[config.mk]
export PLATFORM = asap7
export DESIGN_NAME = serial_alu_n
export DESIGN_NICKNAME = d
export VERILOG_FILES = /design/src/rtl/alu_pkg.sv /design/src/rtl/serial_regfile.sv /design/src/rtl/serial_alu_n.sv
export SDC_FILE = /design/constraint.sdc
export NUM_CORES = 1
export LEC_CHECK = 0
export BUFFER_PORTS_ARGS = -buffer_cell BUFx4_ASAP7_75t_R
export CAP_MARGIN = 10
export CORE_UTILIZATION = 50
export CORNER = TC
export DETAILED_ROUTE_END_ITERATION = 12
export HOLD_SLACK_MARGIN = 2.0
export MAX_ROUTING_LAYER = M5
export PLACE_DENSITY = 0.71
export SLEW_MARGIN = 15
export SYNTH_ARGS = -nofsm -noshare
export SYNTH_HDL_FRONTEND = slang
export SYNTH_HIERARCHICAL = 1
export SYNTH_MINIMUM_KEEP_SIZE = 0
export SYNTH_SLANG_ARGS = --single-unit
[constraint.sdc]
# times in ps, capacitances in fF
create_clock -name clk -period 640 [get_ports clk]
set_input_delay 128 -clock clk [delete_from_list [all_inputs] [get_ports clk]]
set_output_delay 128 -clock clk [all_outputs]
set_load 2 [all_outputs]
[src/rtl/alu_pkg.sv]
// Shared opcode encodings and op-class bit positions for the serial ALU.
package alu_pkg;

    localparam int OP_BITS = 4;

    // Class bits are meaningful only when OP_LOGIC_BIT is clear (arithmetic group).
    localparam int OP_CARRY_BIT = 0;
    localparam int OP_SUB_BIT   = 1;
    localparam int OP_NOWB_BIT  = 2;
    localparam int OP_LOGIC_BIT = 3;

    typedef enum logic [OP_BITS-1:0] {
        OP_ADD = 4'b0000,
        OP_ADC = 4'b0001,
        OP_SUB = 4'b0010,
        OP_SBC = 4'b0011,
        OP_CMP = 4'b0110,
        OP_AND = 4'b1000,
        OP_OR  = 4'b1001,
        OP_XOR = 4'b1010,
        OP_MOV = 4'b1011,
        OP_SHL = 4'b1100,
        OP_RLC = 4'b1101
    } alu_op_e;

    // Turns (length - 1) into the mask of register-index bits the byte index replaces.
    function automatic int unsigned len_mask(input int unsigned m1);
        int unsigned r;
        r = m1;
        r = r | (r >> 1);
        r = r | (r >> 2);
        r = r | (r >> 4);
        r = r | (r >> 8);
        r = r | (r >> 16);
        return r;
    endfunction

endpackage

[src/rtl/serial_regfile.sv]
// Register file scanned NSHIFT bits per cycle: each enabled register rotates right,
// port 1 inserting write data at the top, port 2 recirculating its own low chunk.
module serial_regfile
    import alu_pkg::*;
#(
    parameter int LOG2_NR  = 3,
    parameter int REG_BITS = 8,
    parameter int NSHIFT   = 2
) (
    input  logic               clk,
    input  logic               en1,
    input  logic [LOG2_NR-1:0] addr1,
    input  logic [NSHIFT-1:0]  wdata1,
    output logic [NSHIFT-1:0]  rdata1,
    input  logic               en2,
    input  logic [LOG2_NR-1:0] addr2,
    output logic [NSHIFT-1:0]  rdata2
);

    localparam int NR = 1 << LOG2_NR;

    logic [REG_BITS-1:0] regs [NR];
    logic [NR-1:0]       we1;
    logic [NR-1:0]       we2;

    always_comb begin
        we1 = '0;
        we2 = '0;
        for (int i = 0; i < NR; i++) begin
            we1[i] = en1 && (addr1 == LOG2_NR'(i));
            we2[i] = en2 && (addr2 == LOG2_NR'(i)) && !we1[i];
        end
    end

    // When both ports address one register, port 1 owns the rotation.
    always_ff @(posedge clk) begin
        for (int i = 0; i < NR; i++) begin
            if (we1[i]) begin
                regs[i] <= REG_BITS'({wdata1, regs[i]} >> NSHIFT);
            end else if (we2[i]) begin
                regs[i] <= REG_BITS'({regs[i], regs[i]} >> NSHIFT);
            end
        end
    end

    assign rdata1 = regs[addr1][NSHIFT-1:0];
    assign rdata2 = regs[addr2][NSHIFT-1:0];

endmodule

[src/rtl/serial_alu_n.sv]
// Multi-register serial ALU processing NSHIFT bits per cycle, LSB chunk first.
// Define SERIAL_ALU_SHIFT_EN to enable SHL/RLC; otherwise they act as MOV.
module serial_alu_n
    import alu_pkg::*;
#(
    parameter int LOG2_NR   = 3,
    parameter int REG_BITS  = 8,
    parameter int NSHIFT    = 2,
    parameter int MAX_BYTES = 4,
    localparam int NBW = (MAX_BYTES > 1) ? $clog2(MAX_BYTES) : 1,
    localparam int CW  = (MAX_BYTES * REG_BITS / NSHIFT > 1) ?
                         $clog2(MAX_BYTES * REG_BITS / NSHIFT) : 1
) (
    input  logic               clk,
    input  logic               reset,
    input  logic               op_valid,
    output logic               op_done,
    output logic               active,
    input  logic [OP_BITS-1:0] operation,
    input  logic [NBW-1:0]     nbytes_m1,
    input  logic [LOG2_NR-1:0] reg1,
    input  logic [LOG2_NR-1:0] reg2,
    input  logic               external_arg2,
    input  logic               update_reg1,
    input  logic               update_carry_flags,
    input  logic               update_other_flags,
    input  logic [NSHIFT-1:0]  data_in2,
    output logic [NSHIFT-1:0]  data_out,
    output logic               flag_c,
    output logic               flag_v,
    output logic               flag_s,
    output logic               flag_z,
    output logic [CW-1:0]      counter
);

    localparam int CPB     = REG_BITS / NSHIFT;
    localparam int CPB_LOG = $clog2(CPB);
    localparam int SW      = NSHIFT + 1;

    logic [CW-1:0]      last_cnt;
    logic               first;
    logic [LOG2_NR-1:0] byte_idx;
    logic [LOG2_NR-1:0] lmask;
    logic [LOG2_NR-1:0] addr1;
    logic [LOG2_NR-1:0] addr2;
    logic [NSHIFT-1:0]  a1;
    logic [NSHIFT-1:0]  rd2;
    logic [NSHIFT-1:0]  a2;
    logic [NSHIFT-1:0]  b;
    logic [NSHIFT-1:0]  wdata;
    logic [NSHIFT-1:0]  res;
    logic [SW-1:0]      sum;
    logic               is_arith;
    logic               carry_use;
    logic               subtract;
    logic               no_wb;
    logic               cin;
    logic               cout;
    logic               vout;
    logic               carry_q;

    assign last_cnt = CW'((32'(nbytes_m1) + 32'd1) * 32'(CPB) - 32'd1);
    assign active   = op_valid;
    assign op_done  = op_valid && (counter == last_cnt);
    assign first    = (counter == '0);

    // Byte k of an operand lives at the base register with its length bits replaced by k.
    assign byte_idx = LOG2_NR'(32'(counter) >> CPB_LOG);
    assign lmask    = LOG2_NR'(len_mask(32'(nbytes_m1)));
    assign addr1    = (reg1 & ~lmask) | (byte_idx & lmask);
    assign addr2    = (reg2 & ~lmask) | (byte_idx & lmask);

    assign is_arith  = !operation[OP_LOGIC_BIT];
    assign carry_use = is_arith && operation[OP_CARRY_BIT];
    assign subtract  = is_arith && operation[OP_SUB_BIT];
    assign no_wb     = is_arith && operation[OP_NOWB_BIT];

    assign a2  = external_arg2 ? data_in2 : rd2;
    assign b   = subtract ? ~a2 : a2;
    assign cin = first ? (carry_use ? flag_c : subtract) : carry_q;
    assign sum = {1'b0, a1} + {1'b0, b} + SW'(cin);

`ifdef SERIAL_ALU_SHIFT_EN
    logic          shift_q;
    logic          sin;
    logic [SW-1:0] shl_wide;

    assign sin      = first ? ((operation == OP_RLC) && flag_c) : shift_q;
    assign shl_wide = {a1, sin};
`endif

    always_comb begin
        res  = sum[NSHIFT-1:0];
        cout = sum[NSHIFT];
        vout = (a1[NSHIFT-1] == b[NSHIFT-1]) && (sum[NSHIFT-1] != a1[NSHIFT-1]);
        case (operation)
            OP_AND: res = a1 & a2;
            OP_OR:  res = a1 | a2;
            OP_XOR: res = a1 ^ a2;
            OP_MOV: res = a2;
`ifdef SERIAL_ALU_SHIFT_EN
            OP_SHL, OP_RLC: begin
                res  = shl_wide[NSHIFT-1:0];
                cout = shl_wide[NSHIFT];
                vout = 1'b0;
            end
`else
            OP_SHL, OP_RLC: res = a2;
`endif
            default: ;
        endcase
    end

    assign data_out = res;
    // Destination always rotates so it realigns after a full operation, even without write-back.
    assign wdata    = (update_reg1 && !no_wb) ? res : a1;

    serial_regfile #(
        .LOG2_NR (LOG2_NR),
        .REG_BITS(REG_BITS),
        .NSHIFT  (NSHIFT)
    ) u_regfile (
        .clk   (clk),
        .en1   (active),
        .addr1 (addr1),
        .wdata1(wdata),
        .rdata1(a1),
        .en2   (active && !external_arg2),
        .addr2 (addr2),
        .rdata2(rd2)
    );

    always_ff @(posedge clk) begin
        if (reset) begin
            counter <= '0;
            carry_q <= 1'b0;
            flag_c  <= 1'b0;
            flag_v  <= 1'b0;
            flag_s  <= 1'b0;
            flag_z  <= 1'b0;
`ifdef SERIAL_ALU_SHIFT_EN
            shift_q <= 1'b0;
`endif
        end else if (active) begin
            counter <= op_done ? '0 : counter + CW'(1);
            carry_q <= sum[NSHIFT];
`ifdef SERIAL_ALU_SHIFT_EN
            shift_q <= a1[NSHIFT-1];
`endif
            if (update_carry_flags) begin
                flag_c <= cout;
                flag_v <= vout;
            end
            if (update_other_flags) begin
                flag_s <= res[NSHIFT-1];
                flag_z <= (res == '0) && (flag_z || first);
            end
        end
    end

endmodule

==> results.rst, run 1 <==
.. list-table::
   :header-rows: 1

   * - Metric
     - Value
   * - Pin count of the biggest net entering global routing
     - 16
   * - Syn Inst Count
     - 448
   * - Origin of the worst setup path
     - nbytes_m1[0]
   * - Internal power
     - 0.323 mW
   * - Via count of the first global-routing pass
     - 3,920
   * - Clock root buffer master
     - BUFx4_ASAP7_75t_R
   * - Switching share of total power
     - 0.296
   * - Clock Skew
     - 4.03 ps
   * - Violations in the final reports
     - negative setup slack
   * - Status
     - finished with violations
   * - Seq cells post-synth
     - 73
   * - Ordered list of cells on the worst path
     - BUFx12f, NOR2x2, NOR2x1, AO21x2, OA211x2, OR4x1, OA21x2, AO21x2, XNOR2x2, FAx1, INVx1, FAx1, NOR2x1, AO21x1, OR2x2, BUFx6f
   * - Area share of xor/xnor cells in the synthesized design
     - 0.0138
   * - Number of sinks driven by the clock tree
     - 73
   * - Post-synthesis share of cell area spent on full adders, half adders and majority gates
     - 0.0115
   * - Initial standard-cell utilization of the core
     - 0.513
   * - Normalized max-slew margin
     - 0.675
   * - First-pass detailed-route iteration total
     - 4
   * - Net switching component of the power
     - 0.136 mW
   * - Simple-gate share of the synthesized area
     - 0.270
   * - Critical path peak fanout
     - 7
   * - Delay contributed by the slowest stage of the critical path
     - 48 ps
   * - Leakage
     - 60.0 nW
   * - Measured slew at the worst slew-check pin
     - 104 ps
   * - Share of layout cells above drive strength 1
     - 0.358
   * - Reg2reg setup slack
     - 91 ps
   * - Per-instance average area after synthesis
     - 0.130 sq um
   * - Tightest Hold Check Type
     - flip-flop to flip-flop
   * - Number of ports placed on the die boundary
     - 33
   * - WP data arrival
     - 550 ps
   * - Diodes inserted
     - 0
   * - Drc violations
     - 0
   * - Layout area overhead
     - 14.8%
   * - Final period util
     - 1.06
   * - Number of library cell types mapped by synthesis
     - 39
   * - Primary FF master, synth
     - DFFHQNx1_ASAP7_75t_R
   * - Highest-count cells in the layout ignoring fill and taps
     - 73 x DFFHQNx1_ASAP7_75t_R, 57 x AOI21x1_ASAP7_75t_R, 39 x AND2x2_ASAP7_75t_R, 38 x BUFx4_ASAP7_75t_R, 37 x INVx1_ASAP7_75t_R
   * - Global-route wire length before repair
     - 1840 um
   * - Combinational family with the most area after synthesis
     - simple AND/OR/NAND/NOR gates
   * - Number of buffer cells added on primary ports
     - 32
   * - Via count
     - 4,214
   * - Final Slew Violations
     - 0
   * - Global Route Usage Sum
     - 0.112
   * - Setup-failing EPs final
     - 1
   * - Final nets
     - 524
   * - Die H
     - 12.8 um
   * - Maximum clock rate
     - 1470 MHz
   * - Cell depth of the worst min-delay path
     - 1
   * - Die Area
     - 163 sq um
   * - Clock tree from TritonCTS
     - built
   * - Startpoint Class
     - primary input
   * - Reg-to-reg startpoint
     - counter[3]$_SDFFE_PP0P_
   * - Remaining global-route overflow
     - 0
   * - Most common cell after layout, fill and taps aside
     - DFFHQNx1_ASAP7_75t_R
   * - Final GP Congestion
     - 0.672
   * - Hold buffer count at cts
     - 0
   * - Number of hold-slack violations in the final timing report
     - 0
   * - Source-to-sink clock delay at the later pin of the worst-skew pair
     - 64 ps
   * - Share of flip-flops with an asynchronous set or reset after synthesis
     - 0
   * - Sequential share of power
     - 0.483
   * - Setup crit end kind
     - primary output
   * - Horizontal die dimension
     - 12.8 um
   * - Synthesized net count
     - 471
   * - Max-Cap Viols
     - 0
   * - Setup repair after global routing missed its margin
     - true
   * - Post-detailed-route count of antenna-violating nets
     - 0
   * - R2R cell count
     - 19
   * - Depth of the CTS H-tree
     - 3
   * - Number of instances in the placed design
     - 560
   * - Peak VDD IR
     - 0.00452 V
   * - Worst r2r dst
     - u_regfile/regs[2][7]$_DFFE_PP_
   * - Slowest CP cell
     - FAx1_ASAP7_75t_R
   * - Detailed placer's ending HPWL
     - 815 um
   * - Post-DR vias/cell
     - 7.23
   * - Final setup TNS
     - -38.3 ps
   * - Core area
     - 113 sq um
   * - DRT Wirelength
     - 1090 um
   * - First-iteration detailed-routing DRC count
     - 76
   * - Yosys warning total
     - 33
   * - Areal power density over the cells
     - 6890 mW/mm^2
   * - Hold endpoint
     - u_regfile/regs[3][0]$_DFFE_PP_
   * - Post-synthesis cell area
     - 58.1 sq um
   * - Routed len/inst
     - 1.88 um
   * - Number of rows in the core area
     - 39
   * - Non-filler cells in the finished layout
     - 583
   * - Clock buffer depth
     - 2
   * - Required arrival time at the worst endpoint
     - 512 ps
   * - Time the worst path needs with I/O delays and setup
     - 678 ps
   * - Sequential element share of the synthesized area
     - 0.366
   * - Final WS setup
     - -38.3 ps
   * - Finished Core Util
     - 0.589
   * - Total clock buffers created by CTS
     - 9
   * - Worst Path Class, Setup
     - primary input to primary output
   * - Share of power burned in the clock network
     - 0.213
   * - Combinational group share of total power
     - 0.304
   * - CTS clk-pin slew, worst paths
     - 23 ps
   * - Synthesized-area fraction occupied by ao, oa, aoi and oai cells
     - 0.259
   * - Source of the worst hold timing path
     - u_regfile/regs[3][2]$_DFFE_PP_
-- final cells by class --
class | count | area (sq um)
multi-input combinational | 309 | 32.4
sequential | 73 | 21.3
inverter | 41 | 1.87
clock buffer | 14 | 1.78
timing repair buffer | 67 | 6.98
tap | 78 | 2.27
fill | 619 | 46.5
clock inverter | 1 | 0.0729
-- power by group through the flow --
stage / Sequential, mW / Clock (mW) / Combinational [mW]
global route: 0.225 / 0.104 / 0.146
floorplan: 0.224 / 0 / 0.111
finish: 0.222 / 0.0977 / 0.140
CTS: 0.222 / 0.0992 / 0.138
detailed placement: 0.228 / 0 / 0.134
global placement: 0.227 / 0 / 0.133
-- flip-flops by register name, summed over array words and instances, names as in the netlist --
register        count
flag_c              1
u_regfile/regs     64
counter             4
flag_s              1
carry_q             1
flag_v              1
flag_z              1
-- how the worst max path moves through the flow --
| stage | to | slack, ps | depth (start not counted) |
|---|---|---|---|
| 6_report | data_out[1] | -38 | 16 |
| 5_1_grt | data_out[1] | -48 | 16 |
| 4_1_cts | data_out[1] | -38 | 16 |
| 3_5_place_dp | data_out[1] | -76 | 16 |
| 3_3_place_gp | data_out[1] | -66 | 16 |
| 2_1_floorplan | data_out[1] | -21 | 15 |
-- worst max-delay path: cells and delay by family --
family	cells	cell delay [ps]
compound gates	5	156
simple gates	5	105
fa+ha+maj	2	76
buf+inv	3	53
xor+xnor	1	30
-- per-stage QoR --
step / setup slack, ps / hold WS (ps) / cell area [sq um] / power (mW)
after global placement: -66.2 / 51.3 / 63.8 / 0.360
after global routing: -47.5 / 49.9 / 66.7 / 0.475
after floorplan: -21.0 / 50.7 / 58.2 / 0.335
final: -38.3 / 47.5 / 66.7 / 0.459
after detailed placement: -76.3 / 51.9 / 63.8 / 0.362
after CTS: -38.4 / 48.7 / 66.4 / 0.459
-- synthesized netlist by cell type, drive strengths merged, types with 11 or more instances --
master	instances	area, sq um
OA211	14	1.63
AND2	41	3.65
NOR2	21	1.90
AOI21	57	6.65
AND3	33	2.89
AND4	11	1.14
BUF	26	2.77
NAND2	27	2.65
DFFHQN	73	21.3
OA21	12	1.22
OR4	12	1.22
AO21	29	2.55
INV	41	1.85
-- cells by family after synthesis --
group                      after synthesis
DFF                                     73
AOI/OAI and AO/OA                      132
xor gates and xnor gates                 5
and+or+nand+nor                        167
adders and majority gates                4
buffers and inverters                   67
-- metal layers --
layer	part of all wire	up-vias	wire, um	global-route usage
M1	-	1671	-	-
M2	0.40	2282	434	0.196
M3	0.49	214	536	0.168
M4	0.076	47	83	0.0296
M5	0.036	0	39	0.0271
M6	0	0	0	-
M7	0	-	0	-
-- repair_timing --
action                     in CTS  in global routing
hold endpoints to repair        0                  0
pin swaps                       8                  5
gates cloned                    1                  0
resized for setup               9                  0
setup buffers                   4                  3
setup endpoints to repair       2                  2
Note: power is estimated with default switching activity, not from simulation.
==> run 2, diff against run 1 <==
PLACE_DENSITY = 0.83   (was 0.71)
==> results.rst, run 2 (synthesis results as in run 1) <==
.. list-table::
   :header-rows: 1

   * - Metric
     - Value
   * - Global-route wire length before repair
     - 1830 um (-0.38%)
   * - Storage cell area
     - 21.3 sq um (unchanged)
   * - Reg-to-reg startpoint
     - counter[2]$_SDFFE_PP0P_
   * - Origin of the worst setup path
     - nbytes_m1[0]
   * - Leakage
     - 60.4 nW (+0.61%)
   * - Violations in the final reports
     - negative setup slack
   * - Time the worst path needs with I/O delays and setup
     - 678 ps (-0.480 ps)
   * - Area taken by multi-input logic gates
     - 32.4 sq um (about the same)
   * - Post-DR vias/cell
     - 7.12 (-1.5%)
   * - Detailed placer's ending HPWL
     - 839 um (+2.9%)
   * - Startpoint Class
     - primary input
   * - Required arrival time at the worst endpoint
     - 512 ps (about the same)
   * - Tightest Hold Check Type
     - flip-flop to flip-flop
   * - First-iteration detailed-routing DRC count
     - 109 (+43%)
   * - Routed len/inst
     - 1.88 um (+0.31%)
   * - Source-to-sink clock delay at the later pin of the worst-skew pair
     - 64 ps (about the same)
   * - Areal power density over the cells
     - 6890 mW/mm^2 (about the same)
   * - Total clock buffers created by CTS
     - 9 (unchanged)
   * - Drc violations
     - 0 (unchanged)
   * - Delay contributed by the slowest stage of the critical path
     - 50 ps (+2 ps)
   * - Die Area
     - 163 sq um (unchanged)
   * - Diodes inserted
     - 0 (unchanged)
   * - Top layer used by detailed routing
     - M5
   * - Global Route Usage Sum
     - 0.111 (-0.00132)
   * - Clock buffer depth
     - 2 (unchanged)
   * - Highest-count cells in the layout ignoring fill and taps
     - 73 x DFFHQNx1_ASAP7_75t_R, 57 x AOI21x1_ASAP7_75t_R, 39 x AND2x2_ASAP7_75t_R, 38 x BUFx4_ASAP7_75t_R, 36 x INVx1_ASAP7_75t_R
   * - Hold buffer count at cts
     - 0 (unchanged)
   * - DRT Wirelength
     - 1100 um (+0.82%)
   * - Number of rows in the core area
     - 39 (unchanged)
   * - Critical path peak fanout
     - 7 (unchanged)
   * - Normalized max-slew margin
     - 0.681 (+0.00539)
   * - Post-detailed-route count of antenna-violating nets
     - 0 (unchanged)
   * - Number of ports placed on the die boundary
     - 33 (unchanged)
   * - Pin count of the biggest net entering global routing
     - 16 (unchanged)
   * - Via count of the first global-routing pass
     - 4,023 (+2.6%)
   * - Via count
     - 4,173 (-0.97%)
   * - Horizontal die dimension
     - 12.8 um (unchanged)
   * - Most common cell after layout, fill and taps aside
     - DFFHQNx1_ASAP7_75t_R
   * - Setup-failing EPs final
     - 1 (unchanged)
   * - Worst setup timing slack at the placement stage
     - -73.6 ps (+2.68 ps)
   * - Final period util
     - 1.06 (about the same)
   * - Layout area overhead
     - 15.1%
   * - Measured slew at the worst slew-check pin
     - 102 ps (-1.72 ps)
   * - Number of hold-slack violations in the final timing report
     - 0 (unchanged)
   * - Max-Cap Viols
     - 0 (unchanged)
   * - Clock Skew
     - 4.99 ps (+0.965 ps)
   * - Detail Route M3 WL
     - 564 um (+5.2%)
   * - WP data arrival
     - 550 ps (about the same)
   * - Slowest CP cell
     - FAx1_ASAP7_75t_R
   * - Remaining global-route overflow
     - 0 (unchanged)
   * - Clock root buffer master
     - BUFx4_ASAP7_75t_R
   * - Number of sinks driven by the clock tree
     - 73 (unchanged)
   * - Number of flip-flops under the largest register name
     - 64 (unchanged)
   * - Layout Cell Area excl Fill
     - 66.8 sq um (+0.22%)
   * - Setup repair after global routing missed its margin
     - true
   * - Biggest registers after layout
     - u_regfile/regs (64), counter (4)
   * - Maximum clock rate
     - 1480 MHz (about the same)
   * - Number of fillers in the final layout
     - 554 (-11%)
   * - Hold WS
     - 48.7 ps (+1.15 ps)
   * - Routed length on M2
     - 401 um (-7.6%)
   * - Share of layout cells above drive strength 1
     - 0.366 (+0.00773)
   * - First-pass detailed-route iteration total
     - 4 (unchanged)
   * - Final GP Congestion
     - 0.652 (-3.1%)
   * - Source of the worst hold timing path
     - u_regfile/regs[1][4]$_DFFE_PP_
   * - CTS clk-pin slew, worst paths
     - 24 ps (about the same)
   * - Clock tree from TritonCTS
     - built
   * - WL M4
     - 100 um (+20%)
   * - Die H
     - 12.8 um (unchanged)
   * - Final nets
     - 526 (+0.38%)
   * - Status
     - finished with violations
   * - Top register by number of flip-flops
     - u_regfile/regs
   * - Number of buffer cells added on primary ports
     - 32 (unchanged)
   * - Core area
     - 113 sq um (unchanged)
   * - Final Slew Violations
     - 0 (unchanged)
   * - Peak VDD IR
     - 0.00446 V (-1.5%)
   * - Worst Path Class, Setup
     - primary input to primary output
   * - Finished Core Util
     - 0.591 (+0.00129)
   * - Setup crit end kind
     - primary output
   * - Area after detailed placement
     - 63.8 sq um (unchanged)
   * - Ordered list of cells on the worst path
     - BUFx12f, NOR2x2, NOR2x1, AO21x2, OA211x2, AO221x1, OA21x2, AO21x2, XNOR2x2, FAx1, INVx1, FAx1, NOR2x1, AO21x1, OR2x2, BUFx6f
   * - Final WS setup
     - -37.8 ps (+0.480 ps)
   * - Depth of the CTS H-tree
     - 3 (unchanged)
   * - Initial standard-cell utilization of the core
     - 0.513 (unchanged)
[run 2: changes by cell type in the layout (fill, tap and decap cells not counted)]
| cell | delta |
|---|---|
| AO21x1_ASAP7_75t_R | -1 |
| AO21x2_ASAP7_75t_R | +1 |
| BUFx10_ASAP7_75t_R | -1 |
| BUFx2_ASAP7_75t_R | -3 |
| BUFx3_ASAP7_75t_R | +5 |
| BUFx4f_ASAP7_75t_R | +2 |
| BUFx6f_ASAP7_75t_R | -3 |
| INVx1_ASAP7_75t_R | -1 |
| INVx2_ASAP7_75t_R | +1 |
| INVx3_ASAP7_75t_R | +1 |
| INVx6_ASAP7_75t_R | +2 |
[run 2: stage by stage]
step	power (mW)	std cells	setup TNS, ps
after detailed placement	0.362	562	-151
after floorplan	0.335	448	-21.0
final	0.461	586	-37.8
after global routing	0.475	586	-54.4
after global placement	0.360	562	-89.2
after CTS	0.462	582	-38.7
[run 2: worst max-delay path, delay by kind of cell]
family | cells | cell delay [ps]
AND/OR/NAND/NOR | 4 | 68
adder cells (fa/ha/maj) | 2 | 77
XOR/XNOR | 1 | 30
AO/OA/AOI/OAI | 6 | 191
buffers and inverters | 3 | 52
[run 2: routing by layer]
metal,track usage,vias to the layer above
M1,-,1676
M4,0.0248,43
M7,-,-
M3,0.172,197
M2,0.189,2257
M6,-,0
M5,0.0291,0
[run 2: power by group]
group / leakage [nW] / total (mW) / switching, mW / internal, mW
Combinational: 41.7 / 0.138 / 0.0640 / 0.0740
Clock: 2.52 / 0.101 / 0.0510 / 0.0499
Sequential: 16.1 / 0.222 / 0.0264 / 0.195
Total: 60.4 / 0.461 / 0.141 / 0.319
[run 2: final cells by class]
cell class | count | area share
Clock buffer | 12 | 0.0238
Multi-Input combinational cell | 309 | 0.485
Clock inverter | 4 | 0.00567
Inverter | 41 | 0.0281
Sequential cell | 73 | 0.318
Timing Repair Buffer | 69 | 0.104
Tap cell | 78 | 0.0340
[run 2: final timing paths]
check                                    to  slack, ps  cells past startpoint
min          u_regfile/regs[1][2]$_DFFE_PP_         49                      1
max reg2reg  u_regfile/regs[2][7]$_DFFE_PP_         95                     17
min reg2reg  u_regfile/regs[1][2]$_DFFE_PP_         49                      1
max                             data_out[1]        -38                     16
[run 2: repair_timing]
action                     4_1_cts  5_1_grt
setup endpoints to repair        2        2
resized for setup                9        2
pin swaps                        9        5
setup buffers                    3        4
gates cloned                     1        0
